==> src/rtl/rv32i_pkg.sv <==
// Shared RV32 pipeline types: word size, canonical NOP, and the IF/ID payload
// that decode consumes.
package rv32i_pkg;
  localparam int          XLEN      = 32;
  localparam logic [31:0] RV32I_NOP = 32'h0000_0013;

  typedef struct packed {
    logic        valid;
    logic [31:0] pc;
    logic [31:0] pc4;
    logic [31:0] inst;
  } if_id_t;
endpackage

==> src/rtl/rv32i_fetch_unit_if.sv <==
// Fetch-stage bus: combinational imem port, EX redirect, and IF/ID handshake.
// The master side is the fetch unit, the slave side is its environment.
interface rv32i_fetch_unit_if #(parameter int INST_WIDTH = 32);
  logic [INST_WIDTH-1:0] o_imem_addr;
  logic [INST_WIDTH-1:0] i_imem_inst;
  logic                  i_redirect_valid;
  logic [INST_WIDTH-1:0] i_redirect_pc;
  logic                  o_id_valid;
  logic                  i_id_ready;
  logic [INST_WIDTH-1:0] o_id_pc;
  logic [INST_WIDTH-1:0] o_id_pc4;
  logic [INST_WIDTH-1:0] o_id_inst;
  logic                  o_misalign;

  modport master (
    output o_imem_addr, o_id_valid, o_id_pc, o_id_pc4, o_id_inst, o_misalign,
    input  i_imem_inst, i_redirect_valid, i_redirect_pc, i_id_ready
  );

  modport slave (
    input  o_imem_addr, o_id_valid, o_id_pc, o_id_pc4, o_id_inst, o_misalign,
    output i_imem_inst, i_redirect_valid, i_redirect_pc, i_id_ready
  );
endinterface

==> src/rtl/rv32i_if_id_reg.sv <==
// Valid/ready pipeline register with flush. Flush drops valid but keeps the
// payload, so downstream sees stable (stale) data while the bubble passes.
module rv32i_if_id_reg #(
  parameter int           W        = 96,
  parameter logic [W-1:0] RST_DATA = '0
) (
  input  logic         i_clk,
  input  logic         i_rst,
  input  logic         i_flush,
  input  logic         i_valid,
  output logic         o_ready,
  input  logic [W-1:0] i_data,
  output logic         o_valid,
  input  logic         i_ready,
  output logic [W-1:0] o_data
);
  logic         valid_q, valid_d;
  logic [W-1:0] data_q, data_d;

  assign o_ready = !valid_q || i_ready;

  always_comb begin
    valid_d = valid_q;
    data_d  = data_q;
    if (i_flush) begin
      valid_d = 1'b0;
    end else if (o_ready) begin
      valid_d = i_valid;
      if (i_valid) data_d = i_data;
    end
  end

  always_ff @(posedge i_clk) begin
    if (i_rst) begin
      valid_q <= 1'b0;
      data_q  <= RST_DATA;
    end else begin
      valid_q <= valid_d;
      data_q  <= data_d;
    end
  end

  assign o_valid = valid_q;
  assign o_data  = data_q;
endmodule

==> src/rtl/rv32i_fetch_unit.sv <==
// RV32 instruction fetch: owns the PC, reads the combinational imem, and
// feeds decode through the IF/ID register. EX redirects squash in-flight work.
module rv32i_fetch_unit
  import rv32i_pkg::*;
#(
  parameter int                    INST_WIDTH = XLEN,
  parameter logic [INST_WIDTH-1:0] RESET_PC   = '0
) (
  input  logic                i_clk,
  input  logic                i_rst,
  rv32i_fetch_unit_if.master  bus
);
  localparam int PW = 3 * INST_WIDTH;
  localparam logic [PW-1:0] PAYLOAD_RST = {{INST_WIDTH{1'b0}}, {INST_WIDTH{1'b0}}, RV32I_NOP};

  logic [INST_WIDTH-1:0] pc_q, pc_d;
  logic                  mis_q, mis_d;
  logic                  slot_free;
  logic                  id_valid;
  logic [PW-1:0]         fetch_data, id_data;
  if_id_t                id_s;

  // Every PC add wraps modulo 2^INST_WIDTH.
  assign fetch_data = {pc_q, pc_q + INST_WIDTH'(4), bus.i_imem_inst};

  always_comb begin
    pc_d  = pc_q;
    mis_d = 1'b0;
    if (bus.i_redirect_valid) begin
      pc_d  = {bus.i_redirect_pc[INST_WIDTH-1:2], 2'b00};
      mis_d = |bus.i_redirect_pc[1:0];
    end else if (slot_free) begin
      pc_d  = pc_q + INST_WIDTH'(4);
    end
  end

  always_ff @(posedge i_clk) begin
    if (i_rst) begin
      pc_q  <= RESET_PC;
      mis_q <= 1'b0;
    end else begin
      pc_q  <= pc_d;
      mis_q <= mis_d;
    end
  end

  rv32i_if_id_reg #(.W(PW), .RST_DATA(PAYLOAD_RST)) u_if_id (
    .i_clk   (i_clk),
    .i_rst   (i_rst),
    .i_flush (bus.i_redirect_valid),
    .i_valid (1'b1),
    .o_ready (slot_free),
    .i_data  (fetch_data),
    .o_valid (id_valid),
    .i_ready (bus.i_id_ready),
    .o_data  (id_data)
  );

  assign id_s = {id_valid, id_data};

  assign bus.o_imem_addr = pc_q;
  assign bus.o_id_valid  = id_s.valid;
  assign bus.o_id_pc     = id_s.pc;
  assign bus.o_id_pc4    = id_s.pc4;
  assign bus.o_id_inst   = id_s.inst;
  assign bus.o_misalign  = mis_q;
endmodule

==> src/flat_wrapper.sv <==
// flat-port wrapper written by rule: the top's interface ports become plain ports
module rv32i_fetch_unit_flat import rv32i_pkg::*;
#(
  parameter int                    INST_WIDTH = XLEN,
  parameter logic [INST_WIDTH-1:0] RESET_PC   = '0
)
  (i_clk, i_rst, bus_o_imem_addr, bus_o_id_valid, bus_o_id_pc, bus_o_id_pc4, bus_o_id_inst, bus_o_misalign, bus_i_imem_inst, bus_i_redirect_valid, bus_i_redirect_pc, bus_i_id_ready);
  rv32i_fetch_unit_if #(.INST_WIDTH(INST_WIDTH)) bus_i ();
  input  logic i_clk;
  input  logic i_rst;
  output wire logic [$bits(bus_i.o_imem_addr)-1:0] bus_o_imem_addr;
  output wire logic [$bits(bus_i.o_id_valid)-1:0] bus_o_id_valid;
  output wire logic [$bits(bus_i.o_id_pc)-1:0] bus_o_id_pc;
  output wire logic [$bits(bus_i.o_id_pc4)-1:0] bus_o_id_pc4;
  output wire logic [$bits(bus_i.o_id_inst)-1:0] bus_o_id_inst;
  output wire logic [$bits(bus_i.o_misalign)-1:0] bus_o_misalign;
  input wire logic [$bits(bus_i.i_imem_inst)-1:0] bus_i_imem_inst;
  input wire logic [$bits(bus_i.i_redirect_valid)-1:0] bus_i_redirect_valid;
  input wire logic [$bits(bus_i.i_redirect_pc)-1:0] bus_i_redirect_pc;
  input wire logic [$bits(bus_i.i_id_ready)-1:0] bus_i_id_ready;
  assign bus_o_imem_addr = bus_i.o_imem_addr;
  assign bus_o_id_valid = bus_i.o_id_valid;
  assign bus_o_id_pc = bus_i.o_id_pc;
  assign bus_o_id_pc4 = bus_i.o_id_pc4;
  assign bus_o_id_inst = bus_i.o_id_inst;
  assign bus_o_misalign = bus_i.o_misalign;
  assign bus_i.i_imem_inst = bus_i_imem_inst;
  assign bus_i.i_redirect_valid = bus_i_redirect_valid;
  assign bus_i.i_redirect_pc = bus_i_redirect_pc;
  assign bus_i.i_id_ready = bus_i_id_ready;
  rv32i_fetch_unit #(.INST_WIDTH(INST_WIDTH), .RESET_PC(RESET_PC)) u_core (.i_clk(i_clk), .i_rst(i_rst), .bus(bus_i));
endmodule
==> config.mk <==
export PLATFORM = ihp-sg13g2
export DESIGN_NAME = rv32i_fetch_unit_flat
export DESIGN_NICKNAME = d
export VERILOG_FILES = /design/src/rtl/rv32i_pkg.sv /design/src/rtl/rv32i_fetch_unit_if.sv /design/src/rtl/rv32i_if_id_reg.sv /design/src/rtl/rv32i_fetch_unit.sv /design/src/flat_wrapper.sv
export SDC_FILE = /design/constraint.sdc
export NUM_CORES = 1
export LEC_CHECK = 0
export BUFFER_PORTS_ARGS = -buffer_cell sg13g2_buf_2
export CORE_ASPECT_RATIO = 1.4
export CORE_MARGIN = 35
export CORE_UTILIZATION = 35
export DETAILED_ROUTE_END_ITERATION = 10
export PLACE_DENSITY_LB_ADDON = 0.2
export RECOVER_POWER = 100
export SKIP_LAST_GASP = 1
export SYNTH_ARGS = -nofsm -noshare
export SYNTH_HDL_FRONTEND = slang
export SYNTH_SLANG_ARGS = --single-unit
==> constraint.sdc <==
create_clock -name i_clk -period 1.7 [get_ports i_clk]
set_input_delay 0.255 -clock i_clk [delete_from_list [all_inputs] [get_ports i_clk]]
set_output_delay 0.255 -clock i_clk [all_outputs]
set_load 0.1 [all_outputs]
Yosys cells after proc, flatten, opt, wreduce, memory -nomap -nowiden

Index checks and enable logic that the tools add are counted.

Register bits after elaboration: 130
Word-level logic and storage cells: 16

$add $sub $neg: 1
Reduce and logical (&&, ||, !) cells: 7
Mux-type cells: 2
Bitwise logic cells: 1

Operators with widths:

| cell                  | count |
|---|---|
| $mux 32               | 2 |
| $add 32x3->32 const B | 1 |
| $reduce_or 2->1       | 3 |
| $reduce_and 2->1      | 1 |
| $reduce_bool 2->1     | 1 |
| $logic_not 1->1       | 1 |
| $logic_or 1x1->1      | 1 |
| $not 1->1             | 1 |

Logic depth before layout (Yosys ltp)

Gate-level depths: netlist of run 1.

Word-level depth: 4
Depth in mapped cells: 8
Gate-level depth less buffers: 5

Modules after synthesis

Synthesis of run 1 repeated with hierarchy kept, for this count alone.

Cells, all modules: 767
Area, all modules: 13,720.5 um^2

Modules (own cells, without submodules):

| module           | instances | area an instance (um^2) | cells each |
|---|---|---|---|
| rv32i_if_id_reg  | 1         | 8,896.0                 | 425 |
| rv32i_fetch_unit | 1         | 4,824.5                 | 342 |

Worst setup path after synthesis of run 1

OpenSTA, ideal clock, no wires.

Path kind: reg-to-reg
From: register u_core.u_if_id.valid_q, in the netlist u_core.u_if_id.o_valid
To: register u_core.u_if_id.data_q[42], in the netlist u_core.u_if_id.o_data[42]
Path slack: 343 ps
Stages on the path, launching flop included: 8
Library setup time: 129 ps
Arrival: 1,229 ps
Cells stage by stage: dfrbpq_1 > nor2b_1 > buf_4 > nor2_1 > buf_1 > buf_1 > o21ai_1 > a21oi_1

Word-level cells in the longest chain between the ends: 3

RTL lines:

| item                       | RTL line              | text |
|---|---|---|
| start, declared            | rv32i_if_id_reg.sv:17 | `logic valid_q, valid_d;` |
| start signal, assigned     | rv32i_if_id_reg.sv:38 | `valid_q <= valid_d;` |
| $logic_not 1->1            | rv32i_if_id_reg.sv:20 | `assign o_ready = !valid_q \|\| i_ready;` |
| $logic_or 1x1->1           | rv32i_if_id_reg.sv:20 |  |
| $reduce_and 2->1 (no line) | -                     |  |
| end signal, assigned       | rv32i_if_id_reg.sv:39 | `data_q <= data_d;` |
| end, declared              | rv32i_if_id_reg.sv:18 | `logic [W-1:0] data_q, data_d;` |

Every way passes these cells.
A chain may end at the register's enable or synchronous reset.

Worst setup path in the final report of run 1

From: register u_core.pc_q[3], in the netlist u_core.bus.o_imem_addr[3]
To: register u_core.pc_q[31], in the netlist u_core.bus.o_imem_addr[31]

Word-level cells in the longest chain between the ends: 3

RTL lines:

| item                   | RTL line               | text |
|---|---|---|
| start, declared        | rv32i_fetch_unit.sv:16 | `logic [INST_WIDTH-1:0] pc_q, pc_d;` |
| start signal, assigned | rv32i_fetch_unit.sv:42 | `pc_q <= pc_d;` |
| $add 32x3->32          | rv32i_fetch_unit.sv:33 | `pc_d = pc_q + INST_WIDTH'(4);` |
| $mux 32                | rv32i_fetch_unit.sv:32 | `end else if (slot_free) begin` |
| $mux 32                | rv32i_fetch_unit.sv:29 | `if (bus.i_redirect_valid) begin` |

Every way passes these cells. The select of a mux whose other input is x is not followed.

==> flow_summary.ini, run 1 <==
[sta]
drv_fanout = 1
drv_slew = 0
fmax_ghz = 0.634
finalSetupViolCount = 0
setup_ws_ns = 0.123
finalSetupTns_ns = 0
min_period_ns = 1.58
finalCritPeriodShare = 0.928
max-slew-margin-rel = 0.808
tightest_slew_ns = 0.483
rsz0062_at_grt = false
hold_slack_ns = 0.0590
hold_viol_final = 0
fin_skew_ns = 0.0114

[critical_path]
path_delay_family = simple AND/OR/NAND/NOR gates
r2r_start = u_core.bus.o_imem_addr[3]$_SDFFE_PP0P_
cp_max_fo = 8
required_ns = 1.94
r2r_end = u_core.bus.o_imem_addr[31]$_SDFFE_PP0P_
startpoint = u_core.bus.o_imem_addr[3]$_SDFFE_PP0P_
ff2ff_setup_slack_ns = 0.12
cp-end-kind = flop
path_class = reg2reg
cp.depth = 5
cp_slowest_cell = and4_1
crit_end = u_core.bus.o_imem_addr[31]$_SDFFE_PP0P_
critPathLaunchType = flop
cp_num_buf_inv = 0
r2r_cells = 5
cpPeakStageDelay_ns = 0.34
arrival_ns = 1.81
crit_chain = and4_1 > nand4_1 > nor4_1 > xnor2_1 > a21oi_1

[floorplanning]
ioPinCount = 198
start_util = 0.359
die_w_um = 225
rows = 56
core_area_um2 = 32700
taps = 0
die_area_um2 = 64400
die_y_um = 287

[run_status]
violations = fanout limit
outcome = complete, but fails checks

[cts]
hold_buffers = 0
cts-buffers-inserted = 49
clk_pin_slew_ns = 0.02
clock_sinks = 124
postCtsResizedCells = 0
clock_latency_ns = 0.37
cts_tree = built
clk_root_buffer_cell = buf_8
post-cts-setup-buffer-count = 0
cts_buffer_depth = 3
htree_levels = 5

[logic_synthesis]
syn_inst = 734
synth_area_um2 = 11700
syn_avg_cell_area_um2 = 16.0
yosysSeqAreaShare = 0.518
synth_warnings = 1
synth_seq_cells = 124
synth.distinct_cells = 33

[place]
routabilityCongestion = 0.573
dp_hpwl_um = 26700
post-place-ws_ns = 0.147
portBuffers = 191

[drt]
drt-metal2-wl_um = 16500
drt-initial-drc-count = 327
via_count = 5751
routed_wl_um = 32200
viasPerCell = 5.27
drc = 0
drt_pre_antenna_iters = 4
metal4_length_um = 620
wl_per_cell_um = 29.5
final_antenna_net_count = 0
dr_wl_metal3_um = 15100

[power_and_ir_drop]
vdd_ir_drop_max_uv = 14400
combPwrFrac = 0.121
intPower_w = 0.00715
clkPwrFrac = 0.423
power.density_nw_per_um2 = 602
p_leak_nw = 1140
switching_share = 0.228
p_seq_frac = 0.455
power.net_switching_w = 0.00211

[final_layout]
areaGrowthSynthToFinish_pct = 31.1
nets = 1158
layout_common_cells = 210 x buf_1, 154 x nand2_1, 124 x dfrbpq_1, 124 x tiehi, 98 x a21oi_1
n_antenna_cell = 0
layout_commonest_cell = buf_1
drive_above_1_share = 0.115

[worst_hold_path]
hp-class = in2reg
whs_path_depth = 3

[grt]
grt_pass1_vias = 6004
grt_pass1_wl_um = 46500
grt_start_max_net_pins = 17
overflow = 0
grt_usage = 0.0658
antenna_found_initial = 0

[run]
cap_violations = 0
## logic make-up (layout without fill, tap and decap cells)
group                  count (synthesis)  after routing  synth area share
other                                  2            130           0.00124
multiplexers                           8              8            0.0124
AND/OR/NAND/NOR                      295            295             0.212
XOR/XNOR                              44             44            0.0544
AO/OA/AOI/OAI                        146            146             0.115
buffers and inverters                115            345            0.0867
flip-flops                           124            124             0.518
## Yosys cell counts (all sizes together)
cell type	instances	area share
a21o	3	0.0032
a21oi	98	0.076
a221oi	3	0.0037
and2	10	0.0077
and3	4	0.0043
and4	4	0.0049
buf	106	0.083
dfrbpq	124	0.52
inv	9	0.0042
mux2	8	0.012
nand2	155	0.096
nand2b	9	0.0070
nand3	20	0.015
nand4	17	0.016
nor2	33	0.020
nor2b	10	0.0077
nor3	19	0.018
nor4	11	0.012
o21ai	42	0.032
or2	1	0.00077
or3	1	0.0011
or4	1	0.0012
tiehi	1	0.00062
tielo	1	0.00062
xnor2	23	0.028
xor2	21	0.026
## flip-flops by register name (all words and copies together), names as in the netlist
register and flops:
u_core.u_if_id.o_valid 1, u_core.bus.o_misalign 1, u_core.u_if_id.o_data 92, u_core.bus.o_imem_addr 30
## per-layer routing
metal,vias up,track usage,share of wire
Metal1,3091,-,-
Metal2,2600,0.157,0.51
Metal3,60,0.109,0.47
Metal4,0,0.00107,0.019
Metal5,-,0,0
## through the flow
step / util / total power (W) / instances / instance area (um^2)
floorplan: - / 0.00513 / 862 / 12700
global placement: 0.433 / 0.00543 / 1039 / 14200
detailed placement: 0.433 / 0.00543 / 1039 / 14200
CTS: 0.480 / 0.00939 / 1092 / 15700
global route: 0.470 / 0.00957 / 1092 / 15400
finish: 0.470 / 0.00927 / 1092 / 15400
## worst reg2reg max path, stage delays in order (launching register included)
cell and delay, ns:
dfrbpq_1 0.27, and4_1 0.34, nand4_1 0.27, nor4_1 0.31
xnor2_1 0.16, a21oi_1 0.08
## worst min-delay path by stage
stage | from | end
finish | bus_i_redirect_pc[19] | u_core.bus.o_imem_addr[19]$_SDFFE_PP0P_
global route | bus_i_imem_inst[29] | u_core.u_if_id.o_data[29]$_SDFFE_PP0P_
CTS | bus_i_imem_inst[29] | u_core.u_if_id.o_data[29]$_SDFFE_PP0P_
detailed placement | u_core.u_if_id.o_data[20]$_SDFFE_PP0P_ | u_core.u_if_id.o_data[20]$_SDFFE_PP0P_
global placement | u_core.u_if_id.o_data[21]$_SDFFE_PP0P_ | u_core.u_if_id.o_data[21]$_SDFFE_PP0P_
floorplan | u_core.bus.o_imem_addr[19]$_SDFFE_PP0P_ | u_core.u_if_id.o_data[83]$_SDFFE_PP0P_
## power groups by stage
stage               clock network [W]  logic (W)  registers (W)
detailed placement                  0    0.00118        0.00425
global route                  0.00414    0.00121        0.00423
global placement                    0    0.00118        0.00425
finish                        0.00392    0.00112        0.00422
CTS                           0.00398    0.00119        0.00422
floorplan                           0   0.000507        0.00463
## cell type report
cell class	count	area [um^2]
clock buffer	49	1500
clock inverter	4	21.8
fill	2075	17300
inverter	9	49.0
multi-input combinational	493	4600
sequential	124	6070
tie	130	943
timing repair buffer	283	2190
No activity file was read; power rests on OpenSTA's default activity.
==> run 2, diff against run 1 <==
Settings changed: CELL_PAD_IN_SITES_DETAIL_PLACEMENT set to 0, CELL_PAD_IN_SITES_GLOBAL_PLACEMENT set to 1.
==> flow_summary.ini, run 2 (synthesized netlist as in run 1, its figures left out) <==
[critical_path]
ff2ff_setup_slack_ns = 0.15
arrival_ns = 1.79
required_ns = 1.94
r2r_end = u_core.bus.o_imem_addr[27]$_SDFFE_PP0P_
path_class = reg2reg
critPathLaunchType = flop
r2r_cells = 7
cp-end-kind = flop
r2r_start = u_core.bus.o_imem_addr[5]$_SDFFE_PP0P_
cp_max_fo = 8

[final_layout]
layout_common_cells = 210 x buf_1, 154 x nand2_1, 124 x dfrbpq_1, 124 x tiehi, 98 x a21oi_1
final_cells = 1092
largest_reg_flops = 92
finalInstanceArea_um2 = 15400
area.sequential_um2 = 6070
drive_above_1_share = 0.114
areaGrowthSynthToFinish_pct = 31.5
nFillCells = 2070
n_antenna_cell = 0
multiInputGateArea_um2 = 4610
layout_commonest_cell = buf_1
final_core_util = 0.472
nets = 1158

[worst_hold_path]
hold_path.startpoint = bus_i_imem_inst[7]
hp-class = in2reg
min_to = u_core.u_if_id.o_data[7]$_SDFFE_PP0P_
whs_path_depth = 3

[power_and_ir_drop]
p_leak_nw = 1140
power.density_nw_per_um2 = 600
vdd_ir_drop_max_uv = 5300

[sta]
finalSetupViolCount = 0
hold_slack_ns = 0.0523
drv_slew = 0
min_period_ns = 1.55
max-slew-margin-rel = 0.795
finalSetupTns_ns = 0
drv_fanout = 1
rsz0062_at_grt = false
fin_skew_ns = 0.0193
tightest_slew_ns = 0.515
finalCritPeriodShare = 0.911
fmax_ghz = 0.645
hold_viol_final = 0

[cts]
cts-buffers-inserted = 49
cts_buffer_depth = 3
clk_root_buffer_cell = buf_8
postCtsResizedCells = 0
cts_tree = built
htree_levels = 5
clock_sinks = 124
clock_latency_ns = 0.38
clk_pin_slew_ns = 0.02

[drt]
via_count = 5678
drc = 0
routed_wl_um = 32600
drt_pre_antenna_iters = 4
drt-initial-drc-count = 186
viasPerCell = 5.20
wl_per_cell_um = 29.9
final_antenna_net_count = 0

[floorplanning]
start_util = 0.359
core_area_um2 = 32700
die_area_um2 = 64400
die_w_um = 225
die_y_um = 287
taps = 0
rows = 56
ioPinCount = 198

[grt]
overflow = 0
grt_start_max_net_pins = 17
grt_pass1_vias = 6069
grt_usage = 0.0669
antenna_found_initial = 0
grt_pass1_wl_um = 47000

[run_status]
outcome = complete, but fails checks
violations = fanout limit

[place]
dp_hpwl_um = 26700
portBuffers = 191
routabilityCongestion = 0.562
placed_area_um2 = 14200
place_inst = 1035

[run]
cap_violations = 0
-- run 2: changes by cell type in the layout (fill, tap and decap cells not counted), sizes merged --
cell         previous run  this run
buf                   332       330
dlygate4sd3             0         2
-- run 2: area by class of cell --
class	instances	share of cell area
Clock inverter	4	0.00141
Timing Repair Buffer	283	0.145
Sequential cell	124	0.394
Tie cell	130	0.0611
Clock buffer	49	0.0975
Multi-Input combinational cell	493	0.299
Inverter	9	0.00317
-- run 2: worst max-delay path by stage --
stage	endpoint	depth (start not counted)	from
finish	u_core.bus.o_imem_addr[27]$_SDFFE_PP0P_	7	u_core.bus.o_imem_addr[5]$_SDFFE_PP0P_
global route	u_core.bus.o_imem_addr[30]$_SDFFE_PP0P_	5	u_core.bus.o_imem_addr[21]$_SDFFE_PP0P_
CTS	u_core.bus.o_imem_addr[31]$_SDFFE_PP0P_	6	u_core.bus.o_imem_addr[9]$_SDFFE_PP0P_
detailed placement	u_core.u_if_id.o_data[62]$_SDFFE_PP0P_	6	u_core.bus.o_imem_addr[9]$_SDFFE_PP0P_
global placement	u_core.u_if_id.o_data[62]$_SDFFE_PP0P_	6	u_core.bus.o_imem_addr[9]$_SDFFE_PP0P_
floorplan	u_core.u_if_id.o_data[42]$_SDFFE_PP0P_	7	u_core.u_if_id.o_valid$_SDFFE_PP0P_
-- run 2: what timing repair did --
| action | CTS | global route |
|---|---|---|
| setup buffers | 0 | 2 |
| hold endpoints to repair | 0 | 2 |
| hold buffers | 0 | 2 |
| setup endpoints to repair | 0 | 1 |
-- run 2: where the power goes --
group,switching [W],internal [W]
Clock,0.00112,0.00279
Combinational,0.000909,0.000220
Sequential,0.0000752,0.00414
Total,0.00211,0.00715
-- run 2: critical path, stage by stage (launching register included) --
cell      delay [ns]
dfrbpq_1        0.24
nand4_1         0.33
nor3_2          0.29
buf_8           0.15
buf_1           0.08
nand3_1         0.10
mux2_1          0.15
nor3_1          0.09
-- run 2: metrics by stage --
step	power, W	setup WS [ns]
5_1_grt	0.00959	0.0242
6_report	0.00926	0.151
4_1_cts	0.00938	0.124
3_5_place_dp	0.00544	0.140
2_1_floorplan	0.00513	0.343
3_3_place_gp	0.00544	0.159
-- run 2: routing by layer --
metal / routed length [um] / share of wire / vias to the layer above / track usage
Metal1: - / - / 3089 / -
Metal3: 16000 / 0.49 / 49 / 0.117
Metal2: 16300 / 0.50 / 2540 / 0.154
Metal5: 0 / 0 / - / 0
Metal4: 356 / 0.011 / 0 / 0
==> run 3, diff against run 2 <==
Settings changed: CORE_UTILIZATION 35 to 41.
==> flow_summary.ini, run 3 (synthesized netlist as in run 1, its figures left out) <==
[run_status]
outcome = complete, but fails checks
violations = fanout limit

[drt]
via_count = 5794
viasPerCell = 5.28
wl_per_cell_um = 29.8
drc = 0
final_antenna_net_count = 0
routed_wl_um = 32700
drt-initial-drc-count = 263
drt_pre_antenna_iters = 4

[run]
cap_violations = 0

[critical_path]
critPathLaunchType = flop
required_ns = 1.94
arrival_ns = 1.77
cp_max_fo = 7
path_class = reg2reg
cp-end-kind = flop

[floorplanning]
start_util = 0.419
die_area_um2 = 57500
die_y_um = 270
taps = 0
rows = 52
core_area_um2 = 28000
die_w_um = 213
ioPinCount = 198

[place]
portBuffers = 191
post-place-ws_ns = 0.127
placed_area_um2 = 14200
routabilityCongestion = 0.545
dp_hpwl_um = 26900

[power_and_ir_drop]
power.density_nw_per_um2 = 600
vdd_ir_drop_max_uv = 17400
combPwrFrac = 0.123
p_seq_frac = 0.454
p_leak_nw = 854
clkPwrFrac = 0.423
intPower_w = 0.00715
switching_share = 0.229
power.net_switching_w = 0.00213

[cts]
cts_tree = built
cts_buffer_depth = 3
htree_levels = 5
clock_latency_ns = 0.36
post-cts-setup-buffer-count = 0
clk_root_buffer_cell = buf_8
clk_pin_slew_ns = 0.02
postCtsResizedCells = 0
hold_buffers = 0
clock_sinks = 124
cts-buffers-inserted = 49

[final_layout]
nets = 1163
finalInstanceArea_um2 = 15500
largest_reg_flops = 92
drive_above_1_share = 0.116
n_antenna_cell = 0
layout_common_cells = 217 x buf_1, 154 x nand2_1, 124 x dfrbpq_1, 124 x tiehi, 98 x a21oi_1
layout_commonest_cell = buf_1
areaGrowthSynthToFinish_pct = 31.8

[sta]
fin_skew_ns = 0.00453
drv_slew = 0
drv_fanout = 1
finalSetupTns_ns = 0
min_period_ns = 1.53
hold_slack_ns = 0.0613
max-slew-margin-rel = 0.802
finalCritPeriodShare = 0.899
tightest_slew_ns = 0.496
hold_viol_final = 0
finalSetupViolCount = 0
setup_ws_ns = 0.171
fmax_ghz = 0.654
rsz0062_at_grt = false

[grt]
grt_start_max_net_pins = 17
overflow = 0
grt_usage = 0.0749
grt_pass1_wl_um = 46900
grt_pass1_vias = 5900
antenna_found_initial = 0

[worst_hold_path]
hp-class = in2reg
## run 3: path summary, 6_finish.rpt
check	startpoint	end	slack [ns]	cells after the start
min reg2reg	u_core.u_if_id.o_data[27]$_SDFFE_PP0P_	u_core.u_if_id.o_data[27]$_SDFFE_PP0P_	0.29	2
min	bus_i_imem_inst[14]	u_core.u_if_id.o_data[14]$_SDFFE_PP0P_	0.06	3
max reg2reg	u_core.bus.o_imem_addr[5]$_SDFFE_PP0P_	u_core.bus.o_imem_addr[21]$_SDFFE_PP0P_	0.17	8
max	u_core.bus.o_imem_addr[5]$_SDFFE_PP0P_	u_core.bus.o_imem_addr[21]$_SDFFE_PP0P_	0.17	8
## run 3: per-stage QoR
step                total power, W  cells  utilization
global placement           0.00543   1042        0.506
detailed placement         0.00543   1043        0.506
floorplan                  0.00513    862            -
CTS                        0.00939   1096        0.560
finish                     0.00928   1097        0.552
global route               0.00958   1097        0.552
## run 3: area by class of cell
cell class                 count  area (um^2)
clock buffer                  49         1500
timing repair buffer         288         2250
clock inverter                 4         21.8
multi-input combinational    493         4620
inverter                       9         49.0
fill                        1678        12600
tie                          130          943
sequential                   124         6070
## run 3: power groups by stage
stage	Clock (W)	Sequential [W]	Combinational (W)
floorplan	0	0.00463	0.000507
global placement	0	0.00424	0.00119
detailed placement	0	0.00425	0.00119
CTS	0.00398	0.00422	0.00119
global route	0.00414	0.00423	0.00122
finish	0.00393	0.00421	0.00114
## run 3: critical path, cell delays in order (launching register included)
cell,delay (ns)
dfrbpq_1,0.25
nand4_1,0.14
buf_1,0.17
nor3_2,0.17
buf_2,0.18
buf_1,0.13
nand4_1,0.15
xor2_1,0.13
a21oi_1,0.08
## run 3: metal layers
metal   share of wire  vias up  track usage  wire (um)
Metal4          0.022        4      0.00195        709
Metal3           0.44       83        0.116      14400
Metal5        0.00024        -            0          8
Metal1              -     3107            -          -
Metal2           0.54     2600        0.188      17600
